<file path="src/rtl/prog_loader_if.sv">
// Program stream (valid/ready) plus RAM write port and run enable between the loader and its neighbours.
// The master modport is the loader side; the slave modport is the stream source / load-store unit side.
interface prog_loader_if #(
    parameter int ADDR_W = 9
);
    logic              in_valid;
    logic [31:0]       in_data;
    logic              in_last;
    logic              in_ready;
    logic [ADDR_W-1:0] addr;
    logic              wr;
    logic [31:0]       wdata;
    logic              working;

    modport master (
        input  in_valid, in_data, in_last,
        output in_ready, addr, wr, wdata, working
    );

    modport slave (
        output in_valid, in_data, in_last,
        input  in_ready, addr, wr, wdata, working
    );
endinterface

</file>
<file path="src/rtl/prog_loader.sv">
// prog_loader: streams program words into consecutive RAM addresses, waits a settle delay, then enables execution.
// Optional define LOADER_CHECKSUM_EN: the final beat carries the 32-bit sum of the data words instead of data.
module prog_loader #(
    parameter int ADDR_W    = 9,
    parameter int DEPTH     = 512,
    parameter int BASE_ADDR = 0,
    parameter int RUN_DELAY = 2
) (
    input  logic            clock,
    input  logic            reset,
    input  logic            start,
    input  logic            halt,
    prog_loader_if.master   bus,
    output logic            error,
    output logic [ADDR_W:0] words_loaded
);
    localparam int                DATA_W    = 32;
    localparam logic [ADDR_W-1:0] LAST_ADDR = ADDR_W'(DEPTH - 1);
    localparam logic [ADDR_W-1:0] FIRST_ADDR = ADDR_W'(BASE_ADDR);
    localparam logic [ADDR_W:0]   WL_MAX    = (ADDR_W + 1)'(DEPTH);
    localparam logic [3:0]        DLY_END   = 4'(RUN_DELAY);

    typedef enum logic [2:0] {IDLE, LOAD, DRAIN, RUN, ERR} state_t;

    state_t              state, state_nxt;
    logic [ADDR_W-1:0]   ptr;
    logic [3:0]          dly_cnt;
    logic                wr_beat;
    logic                load_start;
    logic                set_err;

    logic                vld_p1;
    logic [ADDR_W-1:0]   addr_p1;
    logic [DATA_W-1:0]   data_p1;
`ifdef LOADER_CHECKSUM_EN
    logic [DATA_W-1:0]   csum;
`endif

    always_ff @(posedge clock or negedge reset) begin
        if (!reset) state <= IDLE;
        else        state <= state_nxt;
    end

    // halt always outranks start and any beat presented in the same cycle
    always_comb begin
        state_nxt  = state;
        wr_beat    = 1'b0;
        load_start = 1'b0;
        set_err    = 1'b0;
        case (state)
            IDLE: begin
                if (start && !halt) begin
                    state_nxt  = LOAD;
                    load_start = 1'b1;
                end
            end
            LOAD: begin
                if (halt) begin
                    state_nxt = IDLE;
                end else if (bus.in_valid) begin
`ifdef LOADER_CHECKSUM_EN
                    if (bus.in_last) begin
                        if (bus.in_data == csum) begin
                            state_nxt = DRAIN;
                        end else begin
                            state_nxt = ERR;
                            set_err   = 1'b1;
                        end
                    end else begin
                        wr_beat = 1'b1;
                        if (ptr == LAST_ADDR) begin
                            state_nxt = ERR;
                            set_err   = 1'b1;
                        end
                    end
`else
                    wr_beat = 1'b1;
                    if (bus.in_last) begin
                        state_nxt = DRAIN;
                    end else if (ptr == LAST_ADDR) begin
                        state_nxt = ERR;
                        set_err   = 1'b1;
                    end
`endif
                end
            end
            DRAIN: begin
                if (halt)                  state_nxt = IDLE;
                else if (dly_cnt == DLY_END) state_nxt = RUN;
            end
            RUN: begin
                if (halt) state_nxt = IDLE;
            end
            ERR: begin
                if (halt) begin
                    state_nxt = IDLE;
                end else if (start) begin
                    state_nxt  = LOAD;
                    load_start = 1'b1;
                end
            end
            default: state_nxt = IDLE;
        endcase
    end

    // p0 -> p1: accepted beat becomes a one-cycle write strobe with its address and data
    always_ff @(posedge clock or negedge reset) begin
        if (!reset) begin
            vld_p1       <= 1'b0;
            addr_p1      <= '0;
            data_p1      <= '0;
            ptr          <= '0;
            words_loaded <= '0;
            error        <= 1'b0;
            dly_cnt      <= '0;
`ifdef LOADER_CHECKSUM_EN
            csum         <= '0;
`endif
        end else begin
            vld_p1 <= wr_beat;
            if (wr_beat) begin
                addr_p1 <= ptr;
                data_p1 <= bus.in_data;
                if (ptr != LAST_ADDR)       ptr <= ptr + 1'b1;
                if (words_loaded != WL_MAX) words_loaded <= words_loaded + 1'b1;
`ifdef LOADER_CHECKSUM_EN
                csum <= csum + bus.in_data;
`endif
            end
            if (load_start) begin
                ptr          <= FIRST_ADDR;
                words_loaded <= '0;
                error        <= 1'b0;
`ifdef LOADER_CHECKSUM_EN
                csum         <= '0;
`endif
            end
            if (set_err) error <= 1'b1;
            dly_cnt <= (state == DRAIN) ? dly_cnt + 1'b1 : 4'd0;
        end
    end

    assign bus.in_ready = (state == LOAD);
    assign bus.working  = (state == RUN);
    assign bus.wr       = vld_p1;
    assign bus.addr     = addr_p1;
    assign bus.wdata    = data_p1;
endmodule

</file>
<file path="src/flat_wrapper.sv">
// flat-port wrapper written by rule: the top's interface ports become plain ports
module prog_loader_flat 
#(
    parameter int ADDR_W    = 9,
    parameter int DEPTH     = 512,
    parameter int BASE_ADDR = 0,
    parameter int RUN_DELAY = 2
)
  (clock, reset, start, halt, error, words_loaded, bus_in_valid, bus_in_data, bus_in_last, bus_in_ready, bus_addr, bus_wr, bus_wdata, bus_working);
  prog_loader_if #(.ADDR_W(ADDR_W)) bus_i ();
  input  logic clock;
  input  logic reset;
  input  logic start;
  input  logic halt;
  output logic error;
  output logic [ADDR_W:0] words_loaded;
  input wire logic [$bits(bus_i.in_valid)-1:0] bus_in_valid;
  input wire logic [$bits(bus_i.in_data)-1:0] bus_in_data;
  input wire logic [$bits(bus_i.in_last)-1:0] bus_in_last;
  output wire logic [$bits(bus_i.in_ready)-1:0] bus_in_ready;
  output wire logic [$bits(bus_i.addr)-1:0] bus_addr;
  output wire logic [$bits(bus_i.wr)-1:0] bus_wr;
  output wire logic [$bits(bus_i.wdata)-1:0] bus_wdata;
  output wire logic [$bits(bus_i.working)-1:0] bus_working;
  assign bus_i.in_valid = bus_in_valid;
  assign bus_i.in_data = bus_in_data;
  assign bus_i.in_last = bus_in_last;
  assign bus_in_ready = bus_i.in_ready;
  assign bus_addr = bus_i.addr;
  assign bus_wr = bus_i.wr;
  assign bus_wdata = bus_i.wdata;
  assign bus_working = bus_i.working;
  prog_loader #(.ADDR_W(ADDR_W), .DEPTH(DEPTH), .BASE_ADDR(BASE_ADDR), .RUN_DELAY(RUN_DELAY)) u_core (.clock(clock), .reset(reset), .start(start), .halt(halt), .bus(bus_i), .error(error), .words_loaded(words_loaded));
endmodule
</file>
<file path="config.mk">
export PLATFORM = ihp-sg13g2
export DESIGN_NAME = prog_loader_flat
export DESIGN_NICKNAME = d
export VERILOG_FILES = /design/src/rtl/prog_loader_if.sv /design/src/rtl/prog_loader.sv /design/src/flat_wrapper.sv
export SDC_FILE = /design/constraint.sdc
export NUM_CORES = 1
export LEC_CHECK = 0
export ABC_AREA = 1
export CAP_MARGIN = 20
export CORE_MARGIN = 20
export CORE_UTILIZATION = 35
export DETAILED_ROUTE_END_ITERATION = 10
export DONT_BUFFER_PORTS = 1
export PLACE_DENSITY = 0.51
export SYNTH_ARGS = -nofsm -noshare
export SYNTH_HDL_FRONTEND = slang
export SYNTH_SLANG_ARGS = --single-unit
export TNS_END_PERCENT = 100
</file>
<file path="constraint.sdc">
create_clock -name clock -period 2 [get_ports clock]
set_input_delay 0.1 -clock clock [delete_from_list [all_inputs] [get_ports clock]]
set_output_delay 0.1 -clock clock [all_outputs]
set_load 0.02 [all_outputs]
</file>
<file path="ihp-sg13g2_excerpts/config.mk">
# Some lines of ihp-sg13g2/config.mk
# A value set with ?= is a default, which the design's own settings replace.
export DONT_USE_CELLS += \
sg13g2_lgcp_1 \
sg13g2_sighold \
sg13g2_slgcp_1 \
sg13g2_dfrbp_2
export IO_PLACER_V ?= Metal2
export IO_PLACER_H ?= Metal3
export CORE_MARGIN ?= 17.5
export PLACE_DENSITY ?= 0.65
export MIN_ROUTING_LAYER    ?= Metal2
export MAX_ROUTING_LAYER    ?= Metal5
</file>
<file path="ihp-sg13g2_excerpts/tech.lef">
# Some lines of ihp-sg13g2/lef/sg13g2_tech.lef
LAYER Metal2
  TYPE ROUTING ;
  DIRECTION VERTICAL ;
  PITCH 0.48 ;
  WIDTH 0.20 ;
END Metal2
LAYER Metal3
  TYPE ROUTING ;
  DIRECTION HORIZONTAL ;
  PITCH 0.42 ;
  WIDTH 0.20 ;
END Metal3
LAYER Metal4
  TYPE ROUTING ;
  DIRECTION VERTICAL ;
  PITCH 0.48 ;
  WIDTH 0.20 ;
END Metal4
LAYER Metal5
  TYPE ROUTING ;
  DIRECTION HORIZONTAL ;
  PITCH 0.42 ;
  WIDTH 0.20 ;
END Metal5
# Some lines of ihp-sg13g2/lef/sg13g2_stdcell.lef
SITE CoreSite
  CLASS CORE ;
  SIZE 0.48 BY 3.78 ;
END CoreSite
</file>
<file path="ihp-sg13g2_excerpts/setRC.tcl">
# Some lines of ihp-sg13g2/setRC.tcl
# kohm/um and pF/um, for estimates until the routed wires are extracted.
set_layer_rc -layer Metal2 -resistance 2.53519E-03 -capacitance 1.69121E-04
set_layer_rc -layer Metal3 -resistance 1.54329E-03 -capacitance 1.82832E-04
set_layer_rc -layer Metal4 -resistance 6.31424E-04 -capacitance 1.66454E-04
set_layer_rc -layer Metal5 -resistance 6.84051E-04 -capacitance 8.57431E-05
set_wire_rc -signal -resistance 2.07259E-03 -capacitance 1.73072E-04
set_wire_rc -clock -resistance 2.48603E-03 -capacitance 1.44812E-04
</file>
<file path="ihp-sg13g2_excerpts/cells.lib">
/* Parts of the Liberty data used for synthesis and timing (excerpt, values as in the source).
   Cells: for some kinds of gate, the type with the most total area after synthesis of the first
   run. It also covers part of the worst setup path after layout of the first run. Some of that
   path's arcs have their delay table, in full. Everything else is left out. */
/* ihp-sg13g2/lib/sg13g2_stdcell_typ_1p20V_25C.lib */
library (sg13g2_stdcell_typ_1p20V_25C) {
  delay_model : table_lookup;
  capacitive_load_unit (1,pf);
  leakage_power_unit : "1pW";
  time_unit : "1ns";
  voltage_unit : "1V";
  nom_temperature : 25;
  nom_voltage : 1.2;
  operating_conditions (sg13g2_stdcell_typ_1p20V_25C) {
    process : 1;
    temperature : 25;
    voltage : 1.2;
  }
  lu_table_template (TIMING_DELAY_7x7ds1) {
    variable_1 : input_net_transition;
    variable_2 : total_output_net_capacitance;
  }
  cell (sg13g2_dfrbpq_1) {
    area : 48.9888;
    cell_leakage_power : 510.516;
    pin (Q) {
      direction : "output";
      function : "IQ";
    }
    pin (CLK) {
      direction : "input";
      capacitance : 0.00276968;
    }
    pin (D) {
      direction : "input";
      capacitance : 0.00141962;
    }
    pin (RESET_B) {
      direction : "input";
      capacitance : 0.00508666;
    }
    ff (IQ,IQN) {
      clear : "RESET_B'";
      clocked_on : "CLK";
      next_state : "D";
    }
  }
  cell (sg13g2_mux2_1) {
    area : 18.144;
    cell_leakage_power : 246.339;
    pin (X) {
      direction : "output";
      function : "(!S*A0)+(S*A1)";
    }
    pin (A0) {
      direction : "input";
      capacitance : 0.00278055;
    }
    pin (A1) {
      direction : "input";
      capacitance : 0.00288461;
    }
    pin (S) {
      direction : "input";
      capacitance : 0.00505031;
    }
  }
  cell (sg13g2_nand2_1) {
    area : 7.2576;
    cell_leakage_power : 81.2456;
    pin (Y) {
      direction : "output";
      function : "!(A*B)";
    }
    pin (A) {
      direction : "input";
      capacitance : 0.00288593;
    }
    pin (B) {
      direction : "input";
      capacitance : 0.00297812;
    }
  }
  cell (sg13g2_nand3_1) {
    area : 9.072;
    pin (Y) {
      direction : "output";
      function : "!(A*B*C)";
      timing () {
        related_pin : "A";
        timing_sense : negative_unate;
        timing_type : combinational;
        cell_fall (TIMING_DELAY_7x7ds1) {
          index_1 ("0.0186, 0.0966, 0.174, 0.3294, 0.6408, 1.263, 2.5074");
          index_2 ("0.001, 0.0234, 0.039, 0.0648, 0.108, 0.18, 0.3");
          values ( \
            "0.0439296, 0.180243, 0.273306, 0.426913, 0.684112, 1.11264, 1.82685", \
            "0.0694206, 0.217081, 0.310674, 0.464647, 0.722055, 1.15111, 1.86538", \
            "0.0856332, 0.252329, 0.347774, 0.502035, 0.759518, 1.18809, 1.90242", \
            "0.108146, 0.311207, 0.416124, 0.575859, 0.834069, 1.2623, 1.97746", \
            "0.140848, 0.401689, 0.527262, 0.708536, 0.98259, 1.41476, 2.12781", \
            "0.187646, 0.531913, 0.692326, 0.915855, 1.23504, 1.70455, 2.43509", \
            "0.254861, 0.712685, 0.926169, 1.21319, 1.61689, 2.17871, 2.99382" \
          );
        }
      }
    }
    pin (A) {
      direction : "input";
      capacitance : 0.00287977;
    }
    pin (B) {
      direction : "input";
      capacitance : 0.00300949;
    }
    pin (C) {
      direction : "input";
      capacitance : 0.00297917;
    }
  }
  cell (sg13g2_nor2_1) {
    area : 7.2576;
    cell_leakage_power : 82.9235;
    pin (Y) {
      direction : "output";
      function : "!(A+B)";
    }
    pin (A) {
      direction : "input";
      capacitance : 0.00304068;
    }
    pin (B) {
      direction : "input";
      capacitance : 0.00291906;
    }
  }
  cell (sg13g2_nor3_2) {
    area : 16.3296;
    pin (Y) {
      direction : "output";
      function : "!(A+B+C)";
      timing () {
        related_pin : "B";
        timing_sense : negative_unate;
        timing_type : combinational;
        cell_rise (TIMING_DELAY_7x7ds1) {
          index_1 ("0.0186, 0.0966, 0.174, 0.3294, 0.6408, 1.263, 2.5074");
          index_2 ("0.001, 0.0468, 0.078, 0.1296, 0.216, 0.36, 0.6");
          values ( \
            "0.0646975, 0.269395, 0.406645, 0.633352, 1.01275, 1.64505, 2.69874", \
            "0.0892436, 0.298488, 0.43628, 0.663492, 1.04352, 1.67575, 2.72967", \
            "0.103805, 0.324675, 0.46273, 0.689967, 1.07028, 1.70316, 2.75697", \
            "0.121817, 0.374676, 0.516109, 0.744561, 1.12484, 1.75806, 2.81241", \
            "0.144463, 0.459076, 0.61494, 0.853322, 1.23753, 1.87139, 2.92623", \
            "0.178861, 0.584793, 0.771326, 1.04058, 1.44919, 2.09473, 3.1501", \
            "0.233236, 0.762208, 1.00207, 1.33103, 1.8054, 2.50736, 3.5984" \
          );
        }
      }
    }
    pin (A) {
      direction : "input";
      capacitance : 0.00575969;
    }
    pin (B) {
      direction : "input";
      capacitance : 0.0057518;
    }
    pin (C) {
      direction : "input";
      capacitance : 0.00557185;
    }
  }
  cell (sg13g2_o21ai_1) {
    area : 9.072;
    cell_leakage_power : 126.64;
    pin (Y) {
      direction : "output";
      function : "!((A1+A2)*B1)";
    }
    pin (A1) {
      direction : "input";
      capacitance : 0.00337155;
    }
    pin (A2) {
      direction : "input";
      capacitance : 0.0033406;
    }
    pin (B1) {
      direction : "input";
      capacitance : 0.00320963;
    }
  }
}
</file>
=== Cells and area after synthesis of the first run, for the excerpt's cell types ===
{| class="wikitable"
|+ Cells by type
! library cell !! number !! area (um2)
|-
| dfrbpq_1 || 69 || 3380.2
|-
| mux2_1 || 33 || 598.8
|-
| nand2_1 || 33 || 239.5
|-
| nor2_1 || 32 || 232.2
|-
| o21ai_1 || 21 || 190.5
|-
| nand3_1 || 10 || 90.7
|-
| nor3_2 || 1 || 16.3
|-
| types not in the excerpt (15) || 86 || 693.1
|-
| total || 285 || 5441.4
|}

=== Cell delays on the worst setup path of the routed design of the first run ===
Extracted parasitics: loads include the wires, and delays are computed at the effective capacitance, not at the whole load.

* Kind: flip-flop to flip-flop
* Clock arrival at the launching flip-flop: 0.3254 ns

{| class="wikitable"
|+ Arcs
! library cell !! arc !! edges !! input wire delay (ns) !! input transition (ns) !! fanout !! load capacitance (pF) !! arc delay (ns)
|-
| dfrbpq_1 || CLK->Q || rise->fall || 0.0000 || 0.0326 || 5 || 0.0238 || 0.2167
|-
| nor3_2 || B->Y || fall->rise || 0.0003 || 0.0790 || 4 || 0.0374 || 0.2489
|-
| nand3_1 || A->Y || rise->fall || 0.0002 || 0.2611 || 4 || 0.0207 || 0.2628
|-
| buf_1 || A->X || fall->fall || 0.0003 || 0.2291 || 6 || 0.0230 || 0.1734
|-
| buf_1 || A->X || fall->fall || 0.0002 || 0.0808 || 6 || 0.0257 || 0.1401
|-
| buf_1 || A->X || fall->fall || 0.0003 || 0.0860 || 8 || 0.0309 || 0.1541
|-
| nor2_1 || B->Y || fall->rise || 0.0004 || 0.1017 || 2 || 0.0059 || 0.0913
|-
| nand2b_1 || A_N->Y || rise->rise || 0.0000 || 0.0813 || 1 || 0.0019 || 0.0814
|}

* Arrival time: 1.6959 ns
* Required time: 2.2144 ns
* Slack: 0.5185 ns

==> flow_metrics.py, run 1 <==
metrics = {
    "run_status": {
        "status": "finished, violations left",
        "violations": "max-fanout violations",
    },
    "drt": {
        "drtAntennaViolNets": 0,
        "vias_per_cell": 5.79,
        "vias": 2060,
        "drtPass1Iterations": 4,
        "drt_iter0_drc": 63,
        "wirelength_mm": 10.3,
        "drc": 0,
        "wl_per_cell_um": 28.8,
    },
    "synth": {
        "synth.cell_area_sq_um": 5440,
        "syn_area_per_cell_sq_um": 19.1,
        "ys_seq_area_share_pct": 62.1,
        "yosys-mux-area-fraction_pct": 11.0,
        "synth-simple-area-share_pct": 17.4,
        "syn_inst": 285,
        "ys_types": 22,
        "synth_largest_area_cell": "dfrbpq_1",
        "synthTopCellsByArea": "dfrbpq_1 62%, mux2_1 11%, nand2_1 4.4%",
        "synthDominantCellAreaShare_pct": 62.1,
        "synthesis.nets": 323,
        "synth_warnings": 1,
        "synth-compound-area-share_pct": 5.17,
        "synth_comb_area_leader": "simple AND/OR/NAND/NOR gates",
        "ys_seq_elements": 69,
        "synthXorXnorAreaFrac_pct": 0,
    },
    "timing": {
        "layout_setup_ws_ns": 0.518,
        "final-hold-violation-count": 0,
        "maxSlewHeadroom_pct": 84.4,
        "drv_fanout": 2,
        "max_freq_ghz": 0.675,
        "tightest_slew_ns": 0.391,
        "min_period_over_period_pct": 74.1,
        "tns_ns": 0,
        "drv_slew": 0,
        "finClkSkew_ns": 0.00973,
        "rsz0062_at_grt": "false",
        "fin_crit_ns": 1.48,
        "finalSetupViolCount": 0,
    },
    "grt": {
        "grt_pass1_vias": 2240,
        "grt_pass1_wl_mm": 15.7,
        "antenna_found_initial": 0,
        "grt_max_degree": 70,
        "gr-usage-all-layers_pct": 5.34,
        "grt_overflow_total": 0,
    },
    "die": {
        "ios": 93,
        "die_x_um": 165,
        "core_area_sq_um": 15000,
        "num_rows": 32,
        "initial_core_util_pct": 36.2,
        "die_h_um": 165,
        "taps": 0,
        "die-area_sq_um": 27100,
    },
    "worst_hold_path": {
        "whs_path_depth": 4,
        "hp-class": "input pin to flip-flop",
        "min-delay-start": "bus_in_valid",
        "holdPathEnd": "u_core.state[1]",
    },
    "final_layout": {
        "fin_nets": 385,
        "area_growth_pct": 20.7,
        "final_cell_area_sq_um": 6570,
        "drive_above_1_share_pct": 7.87,
        "post-route-util_pct": 43.7,
        "diodes": 0,
    },
    "clock_tree": {
        "root_buffer": "buf_4",
        "cts.sink_count": 69,
        "cts.path.max_buffers": 2,
        "cts-buffers-inserted": 17,
        "clk_pin_slew_worst_paths_ns": 0.03,
        "cts_setup_buffers": 0,
        "cts_tree": "built",
        "cts.htree.levels": 4,
        "clock_latency_ns": 0.33,
    },
    "place": {
        "pre_cts_slack_ns": 0.470,
        "io_buffer_count": 0,
        "dp.final_hpwl_mm": 7.07,
        "postPlaceCellArea_sq_um": 5460,
        "gp_congestion": 0.492,
    },
    "critical_path": {
        "arrival_ns": 1.70,
        "cp-end-kind": "flip-flop",
        "r2r-end": "u_core.ptr[0]",
        "regToRegSetupSlack_ns": 0.52,
        "crit_path_start_kind": "flip-flop",
        "r2r_start": "u_core.state[2]",
        "required_ns": 2.21,
        "critPathKind": "flip-flop to flip-flop",
        "r2r.worst_path.cells": 7,
        "crit_fanout": 8,
    },
    "power": {
        "p_sw_mw": 1.08,
        "leakagePower_nw": 573,
        "powerDensity_nw_per_um2": 685,
        "pwr-share-clk_pct": 22.5,
        "power_frac_seq_pct": 64.8,
        "p_comb_share_pct": 12.7,
        "netSwitchingFraction_pct": 24.0,
        "p_int_mw": 3.42,
        "ir_drop_mv": 8.49,
    },
    "run": {
        "drv_cap": 0,
    },
}
-- through the flow --
stage	hold slack (ns)	instances	total power [mW]
global route	0.0323	356	4.72
detailed placement	0.226	290	3.46
global placement	0.231	290	3.45
finish	0.0385	356	4.50
floorplan	0.197	285	3.28
CTS	-0.128	354	4.54
-- layer usage --
layer	wire length (um)	global-route usage (%)	share of wire, %	vias to the layer above
Metal1	-	-	-	1124
Metal2	5890	14.1	57	930
Metal3	4340	7.96	42	6
Metal4	24	0	0.23	0
Metal5	0	0	0	-
-- worst max path at each step --
stage / start / slack (ns) / cells past startpoint / end
2_1_floorplan: u_core.state[0] / 0.89 / 9 / u_core.words_loaded[9]
3_3_place_gp: u_core.state[0] / 0.54 / 8 / u_core.ptr[0]
3_5_place_dp: u_core.state[2] / 0.47 / 7 / u_core.ptr[0]
4_1_cts: u_core.state[2] / 0.46 / 6 / u_core.bus.wdata[15]
5_1_grt: u_core.ptr[0] / 0.33 / 7 / u_core.error
6_report: u_core.state[2] / 0.52 / 7 / u_core.ptr[0]
-- sequential cells by signal, indices dropped and copies added (netlist names) --
signal / flops
u_core.bus.wdata: 32
u_core.error: 1
u_core.bus.wr: 1
u_core.bus.addr: 9
u_core.ptr: 9
u_core.dly_cnt: 4
u_core.state: 3
u_core.words_loaded: 10
-- synthesized netlist by cell type --
| cell | instances |
|---|---|
| inv_2 | 2 |
| and2_1 | 2 |
| dfrbpq_1 | 69 |
| nand3_1 | 10 |
| nand2_1 | 33 |
| nor3_2 | 1 |
| mux2_1 | 33 |
| nand2_2 | 2 |
| o21ai_1 | 21 |
| and3_1 | 1 |
| nor2_2 | 4 |
| nand4_1 | 2 |
| nor2_1 | 32 |
| nand2b_1 | 5 |
| nor2b_1 | 9 |
| nor3_1 | 12 |
| buf_4 | 1 |
| buf_1 | 3 |
| inv_1 | 29 |
| a21oi_1 | 10 |
| buf_2 | 3 |
| nor2b_2 | 1 |
-- cell type report --
cell class,count,area (sq um)
timing repair buffer,50,737
clock inverter,11,59.9
clock buffer,17,392
inverter,31,172
fill,881,8470
multi-input combinational,178,1830
sequential,69,3380
-- cell families (layout without fill, tap and decap cells) --
logic type,Yosys count,in the layout
buf+inv,38,109
simple gates,114,114
flops,69,69
mux,33,33
compound gates,31,31
-- power groups by stage --
stage               registers [mW]  clock network, mW  logic (mW)
global route                  2.97               1.11       0.638
CTS                           2.94               1.05       0.556
floorplan                     2.85                  0       0.429
global placement              2.96                  0       0.495
detailed placement            2.96                  0       0.508
finish                        2.91               1.01       0.572
-- what timing repair did --
item / in CTS / in global routing
resized for setup: 0 / 0
hold buffers: 36 / 2
hold endpoints to repair: 106 / 69
-- layout by cell type, fill, tap and decap left out, types with 4 or more instances in the layout --
cell | netlist | routed
inv_1 | 29 | 40
dlygate4sd3_1 | 0 | 37
nor3_1 | 12 | 12
nand2_1 | 33 | 33
o21ai_1 | 21 | 21
dfrbpq_1 | 69 | 69
nand2b_1 | 5 | 5
nand3_1 | 10 | 10
buf_1 | 3 | 12
mux2_1 | 33 | 33
buf_8 | 0 | 16
nor2_1 | 32 | 32
nor2b_1 | 9 | 9
a21oi_1 | 10 | 10
nor2_2 | 4 | 4
-- worst max-delay path: stages, from the launching register on --
cell and delay, ns:
dfrbpq_1 0.22, nor3_2 0.25, nand3_1 0.26, buf_1 0.17, buf_1 0.14, buf_1 0.15
nor2_1 0.09, nand2b_1 0.08
Power figures use the tool's default switching activity.
==> run 2: changes to the inputs <==
- clock period: 2 -> 1.38 ns (I/O delays scaled with it)
==> run 2 against run 1 <==
The flow still finishes with violations (max-fanout violations); cell count grew 2.0%; setup slack worse by 0.34 ns; count of clock-buffer cells in the layout unchanged; critical endpoint is now u_core.words_loaded[7]; fmax up 23%; hold slack got worse by 0.0084 ns; highest routed layer is now Metal3; power is 46% higher; core utilization grew 0.68 points; routed wire length up 0.54%; sequential power up 44%; combinational power grew 59%; critical path depth shrank 1; sequential share of layout area shrank 0.78 points.
==> flow_metrics.py, run 2 (same netlist as run 1, synthesis figures left out) <==
metrics = {
    "drt": {
        "drtPass1Iterations": 4,
        "drt_iter0_drc": 77,
        "drc": 0,
        "vias_per_cell": 5.77,
        "wirelength_mm": 10.3,
        "wl_per_cell_um": 28.4,
        "drtAntennaViolNets": 0,
        "vias": 2093,
    },
    "timing": {
        "final-hold-violation-count": 0,
        "maxSlewHeadroom_pct": 90.9,
        "drv_fanout": 2,
        "drv_slew": 0,
        "tns_ns": 0,
        "tightest_slew_ns": 0.227,
        "rsz0062_at_grt": "false",
        "max_freq_ghz": 0.831,
        "fin_crit_ns": 1.20,
        "min_period_over_period_pct": 87.2,
        "finClkSkew_ns": 0.0125,
        "finalSetupViolCount": 0,
        "final.hold.worst_slack_ns": 0.0301,
    },
    "final_layout": {
        "final_cell_mix": "69 x dfrbpq_1, 40 x inv_1, 36 x dlygate4sd3_1, 33 x nand2_1, 33 x mux2_1",
        "largest_reg_flops": 32,
        "fin_nets": 392,
        "layout_commonest_cell": "dfrbpq_1",
        "diodes": 0,
        "area_growth_pct": 22.5,
        "post-route-util_pct": 44.3,
        "drive_above_1_share_pct": 9.92,
        "final_cell_area_sq_um": 6670,
    },
    "clock_tree": {
        "cts_tree": "built",
        "cts.path.max_buffers": 2,
        "clk_pin_slew_worst_paths_ns": 0.03,
        "root_buffer": "buf_4",
        "cts_resized": 0,
        "clock_latency_ns": 0.34,
        "cts-buffers-inserted": 17,
        "cts.sink_count": 69,
        "cts.htree.levels": 4,
    },
    "place": {
        "postPlaceCellArea_sq_um": 5570,
        "dp.final_hpwl_mm": 7.18,
        "gp_congestion": 0.490,
        "io_buffer_count": 0,
    },
    "grt": {
        "grt_pass1_vias": 2337,
        "antenna_found_initial": 0,
        "grt_pass1_wl_mm": 15.8,
        "grt_max_degree": 70,
        "grt_overflow_total": 0,
        "gr-usage-all-layers_pct": 5.37,
    },
    "critical_path": {
        "crit_end": "u_core.words_loaded[7]",
        "crit_fanout": 8,
        "required_ns": 1.57,
        "r2r-end": "u_core.words_loaded[7]",
        "crit_path_start_kind": "flip-flop",
        "r2r.worst_path.cells": 6,
        "arrival_ns": 1.40,
        "critPathKind": "flip-flop to flip-flop",
        "cp-end-kind": "flip-flop",
        "regToRegSetupSlack_ns": 0.18,
        "cp-startpoint": "u_core.state[2]",
        "r2r_start": "u_core.state[2]",
    },
    "power": {
        "leakagePower_nw": 565,
        "p_int_mw": 4.99,
        "p_comb_share_pct": 13.9,
        "p_sw_mw": 1.58,
        "netSwitchingFraction_pct": 24.1,
        "ir_drop_mv": 20.5,
        "powerDensity_nw_per_um2": 987,
        "total_power_mw": 6.58,
        "pwr-share-clk_pct": 22.4,
        "power_frac_seq_pct": 63.8,
    },
    "die": {
        "ios": 93,
        "initial_core_util_pct": 36.2,
        "die_h_um": 165,
        "die-area_sq_um": 27100,
        "taps": 0,
        "num_rows": 32,
        "die_x_um": 165,
        "core_area_sq_um": 15000,
    },
    "run": {
        "drv_cap": 0,
    },
    "run_status": {
        "violations": "max-fanout violations",
        "status": "finished, violations left",
    },
    "worst_hold_path": {
        "hp-class": "input pin to flip-flop",
        "whs_path_depth": 3,
    },
}
-- run 2: cell types whose count changed in the layout (fill, tap and decap cells not counted) --
| cell | before | now |
|---|---|---|
| buf_2 | 0 | 3 |
| buf_4 | 1 | 4 |
| buf_8 | 16 | 18 |
| dlygate4sd3_1 | 37 | 36 |
-- run 2: layout make-up --
type / instances / area [sq um]
multi-input cells: 178 / 1830
flip-flops and latches: 69 / 3380
clock buffers: 17 / 392
repair buffers: 57 / 838
clock inverters: 11 / 59.9
inverters: 31 / 172
fillers: 891 / 8370
-- run 2: metrics by stage --
stage,setup WS [ns],cells
2_1_floorplan,0.266,285
3_3_place_gp,0.158,297
3_5_place_dp,0.155,297
4_1_cts,0.137,360
5_1_grt,0.00573,363
6_report,0.177,363
-- run 2: routing by layer --
layer	routed length, um	global-route usage [%]	vias up
Metal1	-	-	1140
Metal2	5900	13.7	953
Metal3	4410	8.35	0
Metal4	0	0	0
Metal5	0	0	-
-- run 2: worst min path at each step --
stage	slack [ns]	endpoint	start
floorplan	0.17	u_core.bus.addr[0]	reset
global placement	0.20	u_core.bus.wdata[29]	reset
detailed placement	0.20	u_core.bus.wdata[3]	reset
CTS	-0.15	u_core.bus.wdata[3]	reset
global route	0.06	u_core.error	start
finish	0.03	u_core.error	start
-- run 2: what timing repair did --
action	CTS	global route
setup buffers	0	1
hold endpoints to repair	106	69
endpoints found under the setup margin	0	5
hold buffers	35	2
-- run 2: critical path: stages (launching register included) --
cell and delay, ns:
dfrbpq_1 0.21, nor3_2 0.12, nand3_1 0.23, nor2_2 0.22, nand2b_1 0.12, and2_1 0.09, nor3_1 0.07
-- run 2: power groups by stage --
stage	clock network [mW]	registers (mW)	logic, mW
2_1_floorplan	0	4.13	0.622
3_3_place_gp	0	4.25	0.811
3_5_place_dp	0	4.25	0.816
4_1_cts	1.52	4.23	0.889
5_1_grt	1.61	4.28	1.03
6_report	1.47	4.20	0.911
==> run 3: changes to the inputs <==
- CORE_ASPECT_RATIO: default -> 0.6
==> run 3 against run 2 <==
The flow still finishes with violations (max-fanout violations); sequential share of layout area is 2.1 points lower; routed wire length grew 2.9%; count of clock-buffer cells in the layout unchanged; via count is 0.81% higher; die area is 1.2% higher; critical endpoint is now u_core.ptr[6]; non-clock buffer count fell by 3; core utilization increased by 3.4 points; largest power group unchanged; combinational power shrank 4.9%; fmax increased by 0.94%; flip-flop and latch count unchanged; register-to-register slack about the same.
==> flow_metrics.py, run 3 (same netlist as run 1, synthesis figures left out) <==
metrics = {
    "run_status": {
        "status": "finished, violations left",
        "violations": "max-fanout violations",
    },
    "final_layout": {
        "fin_nets": 389,
        "drive_above_1_share_pct": 8.89,
        "layout_commonest_cell": "dfrbpq_1",
        "final_cells": 360,
        "final_cell_mix": "69 x dfrbpq_1, 40 x inv_1, 36 x dlygate4sd3_1, 33 x nand2_1, 33 x mux2_1",
        "area_growth_pct": 27.9,
        "fillers": 803,
        "diodes": 0,
        "largest_reg_flops": 32,
    },
    "critical_path": {
        "r2r-end": "u_core.ptr[6]",
        "crit_chain": "inv_1, nor3_1, nand4_1, nand2_2, buf_1, nor2_1, nor2_1, nor2_1",
        "cp_slowest_cell": "nor3_1",
        "crit_fanout": 8,
        "regToRegSetupSlack_ns": 0.19,
        "critPathKind": "flip-flop to flip-flop",
        "r2r_start": "u_core.ptr[5]",
        "worst_path_most_repeated_cell": "nor2_1",
        "crit_path_start_kind": "flip-flop",
        "max_stage_delay_ns": 0.23,
        "crit_end": "u_core.ptr[6]",
        "cp-startpoint": "u_core.ptr[5]",
        "arrival_ns": 1.36,
        "cp-end-kind": "flip-flop",
        "required_ns": 1.55,
        "r2r.worst_path.cells": 8,
    },
    "clock_tree": {
        "clk_pin_slew_worst_paths_ns": 0.03,
        "cts.path.max_buffers": 2,
        "cts-buffers-inserted": 17,
        "cts_tree": "built",
        "cts.htree.levels": 4,
        "cts_setup_buffers": 0,
        "cts.sink_count": 69,
        "root_buffer": "buf_8",
        "clock_latency_ns": 0.30,
    },
    "drt": {
        "drtPass1Iterations": 4,
        "vias": 2110,
        "wl_per_cell_um": 29.5,
        "wirelength_mm": 10.6,
        "drc": 0,
        "drtAntennaViolNets": 0,
        "vias_per_cell": 5.86,
        "drt_iter0_drc": 59,
    },
    "place": {
        "dp.final_hpwl_mm": 7.39,
        "place_inst": 295,
        "io_buffer_count": 0,
        "gp_congestion": 0.497,
    },
    "worst_hold_path": {
        "hp-class": "input pin to flip-flop",
    },
    "die": {
        "die_h_um": 137,
        "ios": 93,
        "die-area_sq_um": 27400,
        "taps": 0,
        "initial_core_util_pct": 37.3,
        "num_rows": 24,
        "die_x_um": 201,
        "core_area_sq_um": 14600,
    },
    "grt": {
        "grt_overflow_total": 0,
        "grt_max_degree": 70,
        "grt_pass1_vias": 2382,
        "grt_pass1_wl_mm": 15.8,
        "antenna_found_initial": 0,
        "gr-usage-all-layers_pct": 5.36,
    },
    "timing": {
        "tns_ns": 0,
        "finalSetupViolCount": 0,
        "rsz0062_at_grt": "false",
        "final-hold-violation-count": 0,
        "max_freq_ghz": 0.839,
        "tightest_slew_ns": 0.243,
        "maxSlewHeadroom_pct": 90.3,
        "fin_crit_ns": 1.19,
        "drv_fanout": 2,
        "drv_slew": 0,
        "min_period_over_period_pct": 86.4,
        "finClkSkew_ns": 0.00984,
    },
    "power": {
        "p_sw_mw": 1.74,
        "leakagePower_nw": 536,
        "power_frac_seq_pct": 55.9,
        "ir_drop_mv": 9.05,
        "p_int_mw": 5.83,
        "pwr-share-clk_pct": 32.7,
        "netSwitchingFraction_pct": 23.0,
        "p_comb_share_pct": 11.4,
        "powerDensity_nw_per_um2": 1090,
    },
    "run": {
        "drv_cap": 0,
    },
}
[run 3: final cells by class]
cell class                      instances  area [sq um]  share of cell area (%)
Clock buffer                           17           749                    10.8
Clock inverter                         11          59.9                   0.860
Inverter                               31           172                    2.48
Multi-Input combinational cell        178          1830                    26.3
Sequential cell                        69          3380                    48.6
Timing Repair Buffer                   54           767                    11.0
[run 3: layer usage]
| metal | up-vias | routed length [um] | global-route usage, % | share of wire, % |
|---|---|---|---|---|
| Metal1 | 1131 | - | - | - |
| Metal2 | 966 | 5070 | 11.7 | 48 |
| Metal3 | 13 | 5500 | 9.90 | 52 |
| Metal4 | 0 | 42 | 0 | 0.40 |
| Metal5 | - | 0 | 0 | 0 |
[run 3: power groups by stage]
stage	combinational, mW	sequential (mW)	clock (mW)
after floorplan	0.622	4.13	0
after global placement	0.757	4.28	0
after detailed placement	0.760	4.27	0
after CTS	0.837	4.26	2.52
after global routing	0.968	4.30	2.60
final	0.866	4.23	2.47
[run 3: how the worst min path moves through the flow]
stage               cells after the start              endpoint             from
finish                                  4       u_core.state[1]     bus_in_valid
global route                            4       u_core.state[1]     bus_in_valid
CTS                                     0          u_core.error            reset
detailed placement                      1  u_core.bus.wdata[10]  bus_in_data[10]
global placement                        1  u_core.bus.wdata[25]  bus_in_data[25]
floorplan                               0    u_core.bus.addr[0]            reset
[run 3: stage by stage]
step	utilization [%]	area (sq um)	hold slack [ns]	setup WS (ns)	power (mW)
floorplan	-	5440	0.166	0.266	4.75
global placement	37.8	5510	0.201	0.173	5.03
detailed placement	37.8	5510	0.201	0.132	5.04
CTS	47.3	6890	-0.102	0.125	7.61
global route	47.7	6960	0.0688	0.0133	7.87
finish	47.7	6960	0.0492	0.188	7.57
[run 3: what timing repair did]
action / in CTS / in global routing
resized for setup: 0 / 1
hold buffers: 35 / 2
setup endpoints to repair: 0 / 1
endpoints found under the hold margin: 106 / 69
[run 3: worst max-delay path, delay by kind of cell, from the launching register on]
family	cells	cell delay, ns
buffers and inverters	2	0.21
DFF	1	0.19
and+or+nand+nor	6	0.67
